--- src/rtl/ttt_pkg.sv ---
// Shared types and arithmetic helpers for the token router and its drain channels.
package ttt_pkg;

  localparam int TTT_NUM_SOURCES     = 4;
  localparam int TTT_NEW_TOKENS_BITS = 4;
  localparam int TTT_WEIGHT_BITS     = 4;
  localparam int TTT_PENDING_BITS    = 8;

  typedef logic signed [TTT_NEW_TOKENS_BITS-1:0] new_tokens_t;
  typedef logic signed [TTT_WEIGHT_BITS-1:0]     weight_t;
  typedef logic signed [TTT_PENDING_BITS-1:0]    pending_t;

  // Clamp a signed value into the range of a signed field 'width' bits wide.
  function automatic logic signed [31:0] sat(input logic signed [31:0] value, input int width);
    logic signed [31:0] hi;
    logic signed [31:0] lo;
    hi = (32'sd1 <<< (width - 1)) - 32'sd1;
    lo = -hi - 32'sd1;
    if (value > hi) return hi;
    if (value < lo) return lo;
    return value;
  endfunction

endpackage

--- src/rtl/ttt_token_router_if.sv ---
// Source-side events/weights and core-side token deltas of one token router.
interface ttt_token_router_if
  import ttt_pkg::*;
#(
  parameter int NUM_SOURCES     = TTT_NUM_SOURCES,
  parameter int NEW_TOKENS_BITS = TTT_NEW_TOKENS_BITS,
  parameter int WEIGHT_BITS     = TTT_WEIGHT_BITS
);
  logic [NUM_SOURCES-1:0]             src_token_start;
  logic [NUM_SOURCES-1:0]             src_token_end;
  logic [NUM_SOURCES*WEIGHT_BITS-1:0] good_weights;
  logic [NUM_SOURCES*WEIGHT_BITS-1:0] bad_weights;
  logic signed [NEW_TOKENS_BITS-1:0]  new_good_tokens;
  logic signed [NEW_TOKENS_BITS-1:0]  new_bad_tokens;
  logic [NUM_SOURCES-1:0]             active;
  logic                               idle;
  logic                               overflow;

  modport master (
    output src_token_start, src_token_end, good_weights, bad_weights,
    input  new_good_tokens, new_bad_tokens, active, idle, overflow
  );

  modport slave (
    input  src_token_start, src_token_end, good_weights, bad_weights,
    output new_good_tokens, new_bad_tokens, active, idle, overflow
  );
endinterface

--- src/rtl/ttt_token_drain.sv ---
// One token channel: residual accumulator, clamp to the output range and sticky overflow.
module ttt_token_drain
  import ttt_pkg::*;
#(
  parameter int NEW_TOKENS_BITS = TTT_NEW_TOKENS_BITS,
  parameter int PENDING_BITS    = TTT_PENDING_BITS
) (
  input  logic                              clock_fast,
  input  logic                              reset,
  input  logic signed [PENDING_BITS:0]      i_delta,
  output logic signed [NEW_TOKENS_BITS-1:0] o_tokens,
  output logic                              o_residualZero,
  output logic                              o_overflow
);
  localparam int SW = PENDING_BITS + 2;

  logic signed [PENDING_BITS-1:0]    r_residual;
  logic signed [NEW_TOKENS_BITS-1:0] r_tokens;
  logic                              r_overflow;

  logic signed [SW-1:0]           w_sum;
  logic signed [SW-1:0]           w_emit;
  logic signed [SW-1:0]           w_remainder;
  logic signed [PENDING_BITS-1:0] w_remSat;
  logic                           w_saturated;

  // Whatever does not fit in one output step stays behind for later cycles.
  always_comb begin
    w_sum       = SW'(r_residual) + SW'(i_delta);
    w_emit      = SW'(sat(32'(w_sum), NEW_TOKENS_BITS));
    w_remainder = w_sum - w_emit;
    w_remSat    = PENDING_BITS'(sat(32'(w_remainder), PENDING_BITS));
    w_saturated = (32'(w_remainder) != 32'(w_remSat));
  end

  always_ff @(posedge clock_fast) begin
    if (reset) begin
      r_residual <= '0;
      r_tokens   <= '0;
      r_overflow <= 1'b0;
    end else begin
      r_residual <= w_remSat;
      r_tokens   <= NEW_TOKENS_BITS'(w_emit);
      r_overflow <= r_overflow | w_saturated;
    end
  end

  assign o_tokens       = r_tokens;
  assign o_residualZero = (r_residual == '0);
  assign o_overflow     = r_overflow;
endmodule

--- src/rtl/ttt_token_router.sv ---
// Fan-in of upstream token start/end pulses into weighted good/bad token deltas for one core.
module ttt_token_router
  import ttt_pkg::*;
#(
  parameter int NUM_SOURCES     = TTT_NUM_SOURCES,
  parameter int NEW_TOKENS_BITS = TTT_NEW_TOKENS_BITS,
  parameter int WEIGHT_BITS     = TTT_WEIGHT_BITS,
  parameter int PENDING_BITS    = TTT_PENDING_BITS
) (
  input  logic                 clock_fast,
  input  logic                 reset,
  ttt_token_router_if.slave    bus
);
  localparam int DW = PENDING_BITS + 1;

  logic [NUM_SOURCES-1:0]        r_active;
  logic signed [WEIGHT_BITS-1:0] r_goodW [NUM_SOURCES];
  logic signed [WEIGHT_BITS-1:0] r_badW  [NUM_SOURCES];

  logic [NUM_SOURCES-1:0]            w_startEv;
  logic [NUM_SOURCES-1:0]            w_endEv;
  logic signed [DW-1:0]              w_deltaGood;
  logic signed [DW-1:0]              w_deltaBad;
  logic signed [NEW_TOKENS_BITS-1:0] w_goodTokens;
  logic signed [NEW_TOKENS_BITS-1:0] w_badTokens;
  logic                              w_goodZero;
  logic                              w_badZero;
  logic                              w_goodOvf;
  logic                              w_badOvf;

  // Only a clean start on an idle source or a clean end on a held source counts.
  assign w_startEv = bus.src_token_start & ~bus.src_token_end & ~r_active;
  assign w_endEv   = bus.src_token_end & ~bus.src_token_start & r_active;

  always_comb begin
    w_deltaGood = '0;
    w_deltaBad  = '0;
    for (int i = 0; i < NUM_SOURCES; i++) begin
      if (w_startEv[i]) begin
        w_deltaGood = w_deltaGood + DW'($signed(bus.good_weights[i*WEIGHT_BITS +: WEIGHT_BITS]));
        w_deltaBad  = w_deltaBad  + DW'($signed(bus.bad_weights[i*WEIGHT_BITS +: WEIGHT_BITS]));
      end else if (w_endEv[i]) begin
        w_deltaGood = w_deltaGood - DW'(r_goodW[i]);
        w_deltaBad  = w_deltaBad  - DW'(r_badW[i]);
      end
    end
  end

  // An end withdraws exactly what its start contributed, so the weight is latched at start.
  always_ff @(posedge clock_fast) begin
    if (reset) begin
      r_active <= '0;
      for (int i = 0; i < NUM_SOURCES; i++) begin
        r_goodW[i] <= '0;
        r_badW[i]  <= '0;
      end
    end else begin
      for (int i = 0; i < NUM_SOURCES; i++) begin
        if (w_startEv[i]) begin
          r_active[i] <= 1'b1;
          r_goodW[i]  <= bus.good_weights[i*WEIGHT_BITS +: WEIGHT_BITS];
          r_badW[i]   <= bus.bad_weights[i*WEIGHT_BITS +: WEIGHT_BITS];
        end else if (w_endEv[i]) begin
          r_active[i] <= 1'b0;
        end
      end
    end
  end

  ttt_token_drain #(.NEW_TOKENS_BITS(NEW_TOKENS_BITS), .PENDING_BITS(PENDING_BITS)) u_goodDrain (
    .clock_fast     (clock_fast),
    .reset          (reset),
    .i_delta        (w_deltaGood),
    .o_tokens       (w_goodTokens),
    .o_residualZero (w_goodZero),
    .o_overflow     (w_goodOvf)
  );

  ttt_token_drain #(.NEW_TOKENS_BITS(NEW_TOKENS_BITS), .PENDING_BITS(PENDING_BITS)) u_badDrain (
    .clock_fast     (clock_fast),
    .reset          (reset),
    .i_delta        (w_deltaBad),
    .o_tokens       (w_badTokens),
    .o_residualZero (w_badZero),
    .o_overflow     (w_badOvf)
  );

  assign bus.new_good_tokens = w_goodTokens;
  assign bus.new_bad_tokens  = w_badTokens;
  assign bus.active          = r_active;
  assign bus.overflow        = w_goodOvf | w_badOvf;
  assign bus.idle            = w_goodZero & w_badZero & (w_goodTokens == '0) & (w_badTokens == '0);
endmodule

--- src/flat_wrapper.sv ---
// flat-port wrapper written by rule: the top's interface ports become plain ports
module ttt_token_router_flat import ttt_pkg::*;
#(
  parameter int NUM_SOURCES     = TTT_NUM_SOURCES,
  parameter int NEW_TOKENS_BITS = TTT_NEW_TOKENS_BITS,
  parameter int WEIGHT_BITS     = TTT_WEIGHT_BITS,
  parameter int PENDING_BITS    = TTT_PENDING_BITS
)
  (clock_fast, reset, bus_src_token_start, bus_src_token_end, bus_good_weights, bus_bad_weights, bus_new_good_tokens, bus_new_bad_tokens, bus_active, bus_idle, bus_overflow);
  ttt_token_router_if #(.NUM_SOURCES(NUM_SOURCES), .NEW_TOKENS_BITS(NEW_TOKENS_BITS), .WEIGHT_BITS(WEIGHT_BITS)) bus_i ();
  input  logic clock_fast;
  input  logic reset;
  input wire logic [$bits(bus_i.src_token_start)-1:0] bus_src_token_start;
  input wire logic [$bits(bus_i.src_token_end)-1:0] bus_src_token_end;
  input wire logic [$bits(bus_i.good_weights)-1:0] bus_good_weights;
  input wire logic [$bits(bus_i.bad_weights)-1:0] bus_bad_weights;
  output wire logic [$bits(bus_i.new_good_tokens)-1:0] bus_new_good_tokens;
  output wire logic [$bits(bus_i.new_bad_tokens)-1:0] bus_new_bad_tokens;
  output wire logic [$bits(bus_i.active)-1:0] bus_active;
  output wire logic [$bits(bus_i.idle)-1:0] bus_idle;
  output wire logic [$bits(bus_i.overflow)-1:0] bus_overflow;
  assign bus_i.src_token_start = bus_src_token_start;
  assign bus_i.src_token_end = bus_src_token_end;
  assign bus_i.good_weights = bus_good_weights;
  assign bus_i.bad_weights = bus_bad_weights;
  assign bus_new_good_tokens = bus_i.new_good_tokens;
  assign bus_new_bad_tokens = bus_i.new_bad_tokens;
  assign bus_active = bus_i.active;
  assign bus_idle = bus_i.idle;
  assign bus_overflow = bus_i.overflow;
  ttt_token_router #(.NUM_SOURCES(NUM_SOURCES), .NEW_TOKENS_BITS(NEW_TOKENS_BITS), .WEIGHT_BITS(WEIGHT_BITS), .PENDING_BITS(PENDING_BITS)) u_core (.clock_fast(clock_fast), .reset(reset), .bus(bus_i));
endmodule
--- config.mk ---
export PLATFORM = ihp-sg13g2
export DESIGN_NAME = ttt_token_router_flat
export DESIGN_NICKNAME = d
export VERILOG_FILES = /design/src/rtl/ttt_pkg.sv /design/src/rtl/ttt_token_router_if.sv /design/src/rtl/ttt_token_drain.sv /design/src/rtl/ttt_token_router.sv /design/src/flat_wrapper.sv
export SDC_FILE = /design/constraint.sdc
export NUM_CORES = 1
export LEC_CHECK = 0
export BUFFER_PORTS_ARGS = -buffer_cell sg13g2_buf_4
export CORE_ASPECT_RATIO = 0.8
export CORE_MARGIN = 20
export CORE_UTILIZATION = 65
export CTS_CLUSTER_DIAMETER = 200
export DETAILED_ROUTE_END_ITERATION = 8
export PLACE_DENSITY = 0.88
export REMOVE_ABC_BUFFERS = 1
export SYNTH_ARGS = -nofsm -noshare
export SYNTH_HDL_FRONTEND = slang
export SYNTH_SLANG_ARGS = --single-unit
export TNS_END_PERCENT = 20
--- constraint.sdc ---
create_clock -name clock_fast -period 15 [get_ports clock_fast]
set_clock_uncertainty 0.2 [all_clocks]
set_input_delay 3 -clock clock_fast [delete_from_list [all_inputs] [get_ports clock_fast]]
set_output_delay 3 -clock clock_fast [all_outputs]
set_load 0.02 [all_outputs]
==> flow_metrics.tcl, run 1 <==
set metrics [dict create \
    status "complete, but fails checks" \
    violations "fanout limit" \
    worst_pin_slew_ps 439 \
    fanout_violations 1 \
    synth_top_cell_area_share 0.200 \
    setup_tns_ps 0 \
    cts_htree_levels 4 \
    grt_max_degree 17 \
    rsz0062_at_grt "no" \
    synthCells 1275 \
    wl_um 32800 \
    worstPathArrival_ps 7860 \
    cts_tree "done" \
    cp_common_cell "a221oi_1" \
    drv_slew 0 \
    crit_fanout 8 \
    design.die.area_um2 37200 \
    drt_iter0_markers 783 \
    final_area_um2 16400 \
    route.metal4.wl_um 2260 \
    synth_flop_cell "dfrbpq_1" \
    period_share 0.526 \
    cts_buffers 17 \
    grt-ovfl-total 0 \
    yosys.area.top_type "dfrbpq_1" \
    ys_seq_elements 62 \
    hold_class "reg2reg" \
    portBuffers 55 \
    setup_viol 0 \
    max-slew-margin-rel 0.825 \
    drc 0 \
    antenna_cells 0 \
    netlist_top_cells_area "dfrbpq_1 20%, a21oi_1 6.8%, nand2_1 6.1%, xnor2_1 5.6%, nor2_1 5.3%" \
    grt.total_usage 0.117 \
    vias 9392 \
    initial_core_util 0.673 \
    final_layout_size_suffix_gt1_frac 0.0743 \
    rows 35 \
    cts_root_buf "buf_8" \
    die_h_um 177 \
    wl_per_cell_um 24.4 \
    total_leakage_power_nw 469 \
    path_clk_slew_ps 30 \
    final_nets 1388 \
    syn_area_um2 15200 \
    yosysWarnings 1 \
    ant_nets 0 \
    power.total_mw 0.900 \
    path_class "in2reg" \
    cts_buffer_depth 2 \
    cp_top_family "simple AND/OR/NAND/NOR gates" \
    cts_setup_buffers 0 \
    placed_cell_area_um2 15600 \
    ir_drop_v 0.00174 \
    core_um2 22500 \
    cts.sinks 62 \
    seq_area_frac_synth 0.200 \
    antenna_found_initial 0 \
    maxCapViolations 0 \
    wl_metal2_um 15900 \
    cts_resized 0 \
    worstSetupEndpointType "register" \
    fmax_mhz 127 \
    fin_util 0.727 \
    die_width_um 211 \
    hold_slack_ps 102 \
    critical-path-max-stage-delay_ps 300 \
    dp_hpwl_um 25700 \
    cp_num_buf_inv 3 \
    clock_latency_ps 290 \
    critPathLaunchType "primary input" \
    holdBufCountCts 0 \
    cpMaxStageDelayCell "nor4_1" \
    grt_first_pass_wirelength_um 53400 \
    firstDrtPassIters 5 \
    nWellTaps 0 \
    power.density_nw_per_um2 54.9 \
    syn_area_per_cell_um2 11.9 \
    via_per_inst 6.98 \
    hold_viol_final 0 \
    period_needed_ps 7890 \
    route.metal3.wl_um 14500 \
    grt_pass1_vias 8794 \
    ys_types 39 \
    area_growth_pct 8.09 \
    gp_congestion 0.477 \
    crit_required_ps 14970 \
    pin_count 56 \
]
-- layer usage --
metal | GRT usage | vias up | share of wire
Metal3 | 0.184 | 507 | 0.44
Metal5 | 0 | - | 0.0037
Metal1 | - | 4627 | -
Metal4 | 0.000844 | 16 | 0.069
Metal2 | 0.297 | 4242 | 0.48
-- per-stage QoR --
stage / instances / setup WS [ps]
finish: 1346 / 7110
global route: 1346 / 6680
CTS: 1346 / 7280
detailed placement: 1327 / 6980
global placement: 1327 / 7230
floorplan: 1216 / 7570
-- placed cells by master (no fill, tap or decap), types with 55 or more instances in the layout --
cell type  instances
nor2_1           110
buf_4             55
buf_1             56
nand2_1          127
nand3_1           60
a21oi_1          114
o21ai_1           77
inv_1             59
dfrbpq_1          62
xnor2_1           59
tiehi             62
-- final cells by class --
cell class	count	area, µm²
Clock buffer	17	749
Fill cell	1111	6150
Clock inverter	2	10.9
Multi-Input combinational cell	1034	10600
Inverter	58	318
Tie cell	62	450
Timing Repair Buffer	111	1200
Sequential cell	62	3040
-- logic make-up (layout without fill, tap and decap cells) --
family | Yosys count | after routing | synth area share
AOI/OAI and AO/OA | 304 | 304 | 0.211
xor gates and xnor gates | 76 | 76 | 0.0727
buffers and inverters | 178 | 188 | 0.0988
other | 1 | 62 | 0.000479
and+or+nand+nor | 624 | 624 | 0.381
DFF | 62 | 62 | 0.200
muxes | 30 | 30 | 0.0359
-- worst min-delay path, cell delays in order, from the launching register on --
cell      delay, ps
dfrbpq_1        170
nand2_1          30
a21oi_1          50
-- synthesized netlist by cell type, drive strengths merged, types with 35 or more instances --
cell type and instances:
a21oi 119, a221oi 48, a22oi 38, and2 42, buf 120, dfrbpq 62
inv 58, nand2 130, nand2b 36, nand3 60, nor2 112, nor2b 35
nor3 53, nor4 45, o21ai 77, xnor2 59
-- path summary, 6_finish.rpt --
path / slack [ps] / depth (start not counted) / endpoint / from
setup / recovery: 7110 / 25 / u_core.u_badDrain.r_residual[5]$_SDFF_PP0_ / bus_src_token_end[0]
hold / removal: 100 / 2 / u_core.r_goodW[2][0]$_SDFFCE_PN0P_ / u_core.r_goodW[2][0]$_SDFFCE_PN0P_
setup reg to reg: 9860 / 23 / u_core.u_badDrain.r_residual[5]$_SDFF_PP0_ / u_core.bus.active[0]$_SDFFE_PP0P_
hold reg to reg: 100 / 2 / u_core.r_goodW[2][0]$_SDFFCE_PN0P_ / u_core.r_goodW[2][0]$_SDFFCE_PN0P_
-- where the power goes --
group / internal (mW) / switching (mW)
combinational: 0.155 / 0.229
clock: 0.160 / 0.0665
sequential: 0.269 / 0.0207
-- sequential cells by signal, summed over array words and instances (netlist names) --
register                       flops
u_core.u_goodDrain.o_overflow      1
u_core.u_goodDrain.o_tokens        4
u_core.r_badW                     16
u_core.u_badDrain.o_tokens         4
u_core.r_goodW                    16
u_core.u_badDrain.r_residual       8
u_core.bus.active                  4
u_core.u_goodDrain.r_residual      8
u_core.u_badDrain.o_overflow       1
Note: power is estimated with default switching activity, not from simulation.
==> run 2, diff against run 1 <==
CORE_UTILIZATION = 64   (was 65)
PLACE_DENSITY = 0.87   (was 0.88)
clock period = 8 ns   (was 15 ns; I/O delays follow)
==> flow_metrics.tcl, run 2 (same netlist as run 1, synthesis figures left out) <==
set metrics [dict create \
    cts.sinks 62 \
    r2r_cells 23 \
    total_leakage_power_nw 478 \
    via_per_inst 6.77 \
    period_needed_ps 6600 \
    worstPathArrival_ps 6560 \
    hold_class "reg2reg" \
    final_nets 1386 \
    status "complete, but fails checks" \
    path_clk_slew_ps 30 \
    cts_buffers 17 \
    setup_viol 0 \
    ant_nets 0 \
    grt-ovfl-total 0 \
    hold_depth 2 \
    rows 35 \
    wl_um 32400 \
    reg_top3 "u_core.r_badW: 16 flops, u_core.r_goodW: 16 flops" \
    dp_hpwl_um 25300 \
    ir_drop_v 0.00199 \
    path_class "in2reg" \
    dpl.cell_count 1325 \
    setup_tns_ps 0 \
    vias 9104 \
    crit_fanout 8 \
    drt_iter0_markers 701 \
    fillers 1159 \
    wl_per_cell_um 24.1 \
    antenna_found_initial 0 \
    final_common_cell "nand2_1" \
    cts_buffer_depth 2 \
    power.density_nw_per_um2 103 \
    fmax_mhz 152 \
    holdBufCountCts 0 \
    fin_util 0.720 \
    period_share 0.824 \
    nWellTaps 0 \
    rsz0062_at_grt "no" \
    min-delay-start "u_core.r_goodW[2][0]$_SDFFCE_PN0P_" \
    die_width_um 212 \
    reg2reg_slack_ps 2720 \
    max-slew-margin-rel 0.808 \
    most-common-layout-cells "127 x nand2_1, 114 x a21oi_1, 110 x nor2_1" \
    cts_root_buf "buf_8" \
    maxCapViolations 0 \
    r2r-end "u_core.u_badDrain.r_residual[5]$_SDFF_PP0_" \
    cts_tree "done" \
    hold_viol_final 0 \
    firstDrtPassIters 5 \
    violations "fanout limit" \
    die_h_um 178 \
    cts_resized 0 \
    worst_pin_slew_ps 481 \
    cts_htree_levels 4 \
    clock_latency_ps 300 \
    area_growth_pct 7.99 \
    crit_required_ps 7970 \
    design.die.area_um2 37700 \
    initial_core_util 0.667 \
    final_layout_size_suffix_gt1_frac 0.0744 \
    cts_setup_buffers 0 \
    core_um2 22700 \
    grt_max_degree 17 \
    portBuffers 55 \
    gp_congestion 0.480 \
    worstHoldEndpoint "u_core.r_goodW[2][0]$_SDFFCE_PN0P_" \
    grt_first_pass_wirelength_um 52800 \
    grt.total_usage 0.115 \
    pin_count 56 \
    grt_pass1_vias 8816 \
    critPathLaunchType "primary input" \
    drv_slew 0 \
    hold_slack_ps 104 \
    antenna_cells 0 \
    drc 0 \
    worstSetupEndpointType "register" \
    reg2reg_from "u_core.bus.active[0]$_SDFFE_PP0P_" \
    final_cells 1344 \
    fanout_violations 1 \
]
==> run 2: cell count changes in the layout (fill, tap and decap cells not counted) <==
cell	delta
buf_1	-2
==> run 2: worst max-delay path, stage by stage <==
cell	delay, ps
buf_4	70
buf_1	150
nand3b_1	280
nand2b_1	260
a221oi_1	220
mux2_1	240
and3_1	170
a221oi_1	280
nand3_1	190
mux2_1	170
nand4_1	250
xnor2_1	270
nor2_1	140
a221oi_1	140
nor4_1	360
xnor2_1	240
buf_1	210
or3_1	130
nand4_1	160
a221oi_1	300
or3_1	200
nor2_1	60
a221oi_1	230
xnor2_1	150
a21oi_1	90
==> run 2: report_power, final <==
group          internal [mW]  total [mW]  switching [mW]
registers              0.505       0.543          0.0374
clock network          0.300       0.426           0.127
logic                  0.290       0.725           0.435
total                   1.09        1.69           0.599
==> run 2: metrics by stage <==
step           power [mW]  area [µm²]  worst slack, ps
2_1_floorplan        1.06       14400             1970
3_3_place_gp         1.23       15600             1460
3_5_place_dp         1.25       15600             1250
4_1_cts              1.68       16400             1570
5_1_grt              1.79       16400             1040
6_report             1.69       16400             1400
==> run 2: layout make-up <==
class / instances / area [µm²] / share of cell area
Multi-Input combinational cell: 1034 / 10600 / 0.649
Clock buffer: 17 / 749 / 0.0458
Timing Repair Buffer: 109 / 1190 / 0.0727
Sequential cell: 62 / 3040 / 0.185
Clock inverter: 2 / 10.9 / 0.000665
Tie cell: 62 / 450 / 0.0275
Inverter: 58 / 318 / 0.0194
==> run 2: worst max path at each step <==
stage / start / endpoint / slack [ps]
after detailed placement: bus_src_token_end[0] / u_core.u_badDrain.r_residual[5]$_SDFF_PP0_ / 1250
after floorplan: bus_src_token_start[0] / u_core.u_badDrain.r_residual[5]$_SDFF_PP0_ / 1970
after CTS: bus_src_token_end[0] / u_core.u_badDrain.r_residual[5]$_SDFF_PP0_ / 1570
after global routing: bus_src_token_end[0] / u_core.u_badDrain.r_residual[5]$_SDFF_PP0_ / 1040
final: bus_src_token_end[0] / u_core.u_badDrain.r_residual[5]$_SDFF_PP0_ / 1400
after global placement: bus_src_token_end[0] / u_core.u_badDrain.r_residual[5]$_SDFF_PP0_ / 1460
==> run 2: per-layer routing <==
layer / up-vias / global-route usage / routed length [µm]
Metal5: - / 0 / 18
Metal4: 3 / 0 / 1440
Metal3: 334 / 0.186 / 14700
Metal2: 4150 / 0.286 / 16200
Metal1: 4617 / - / -
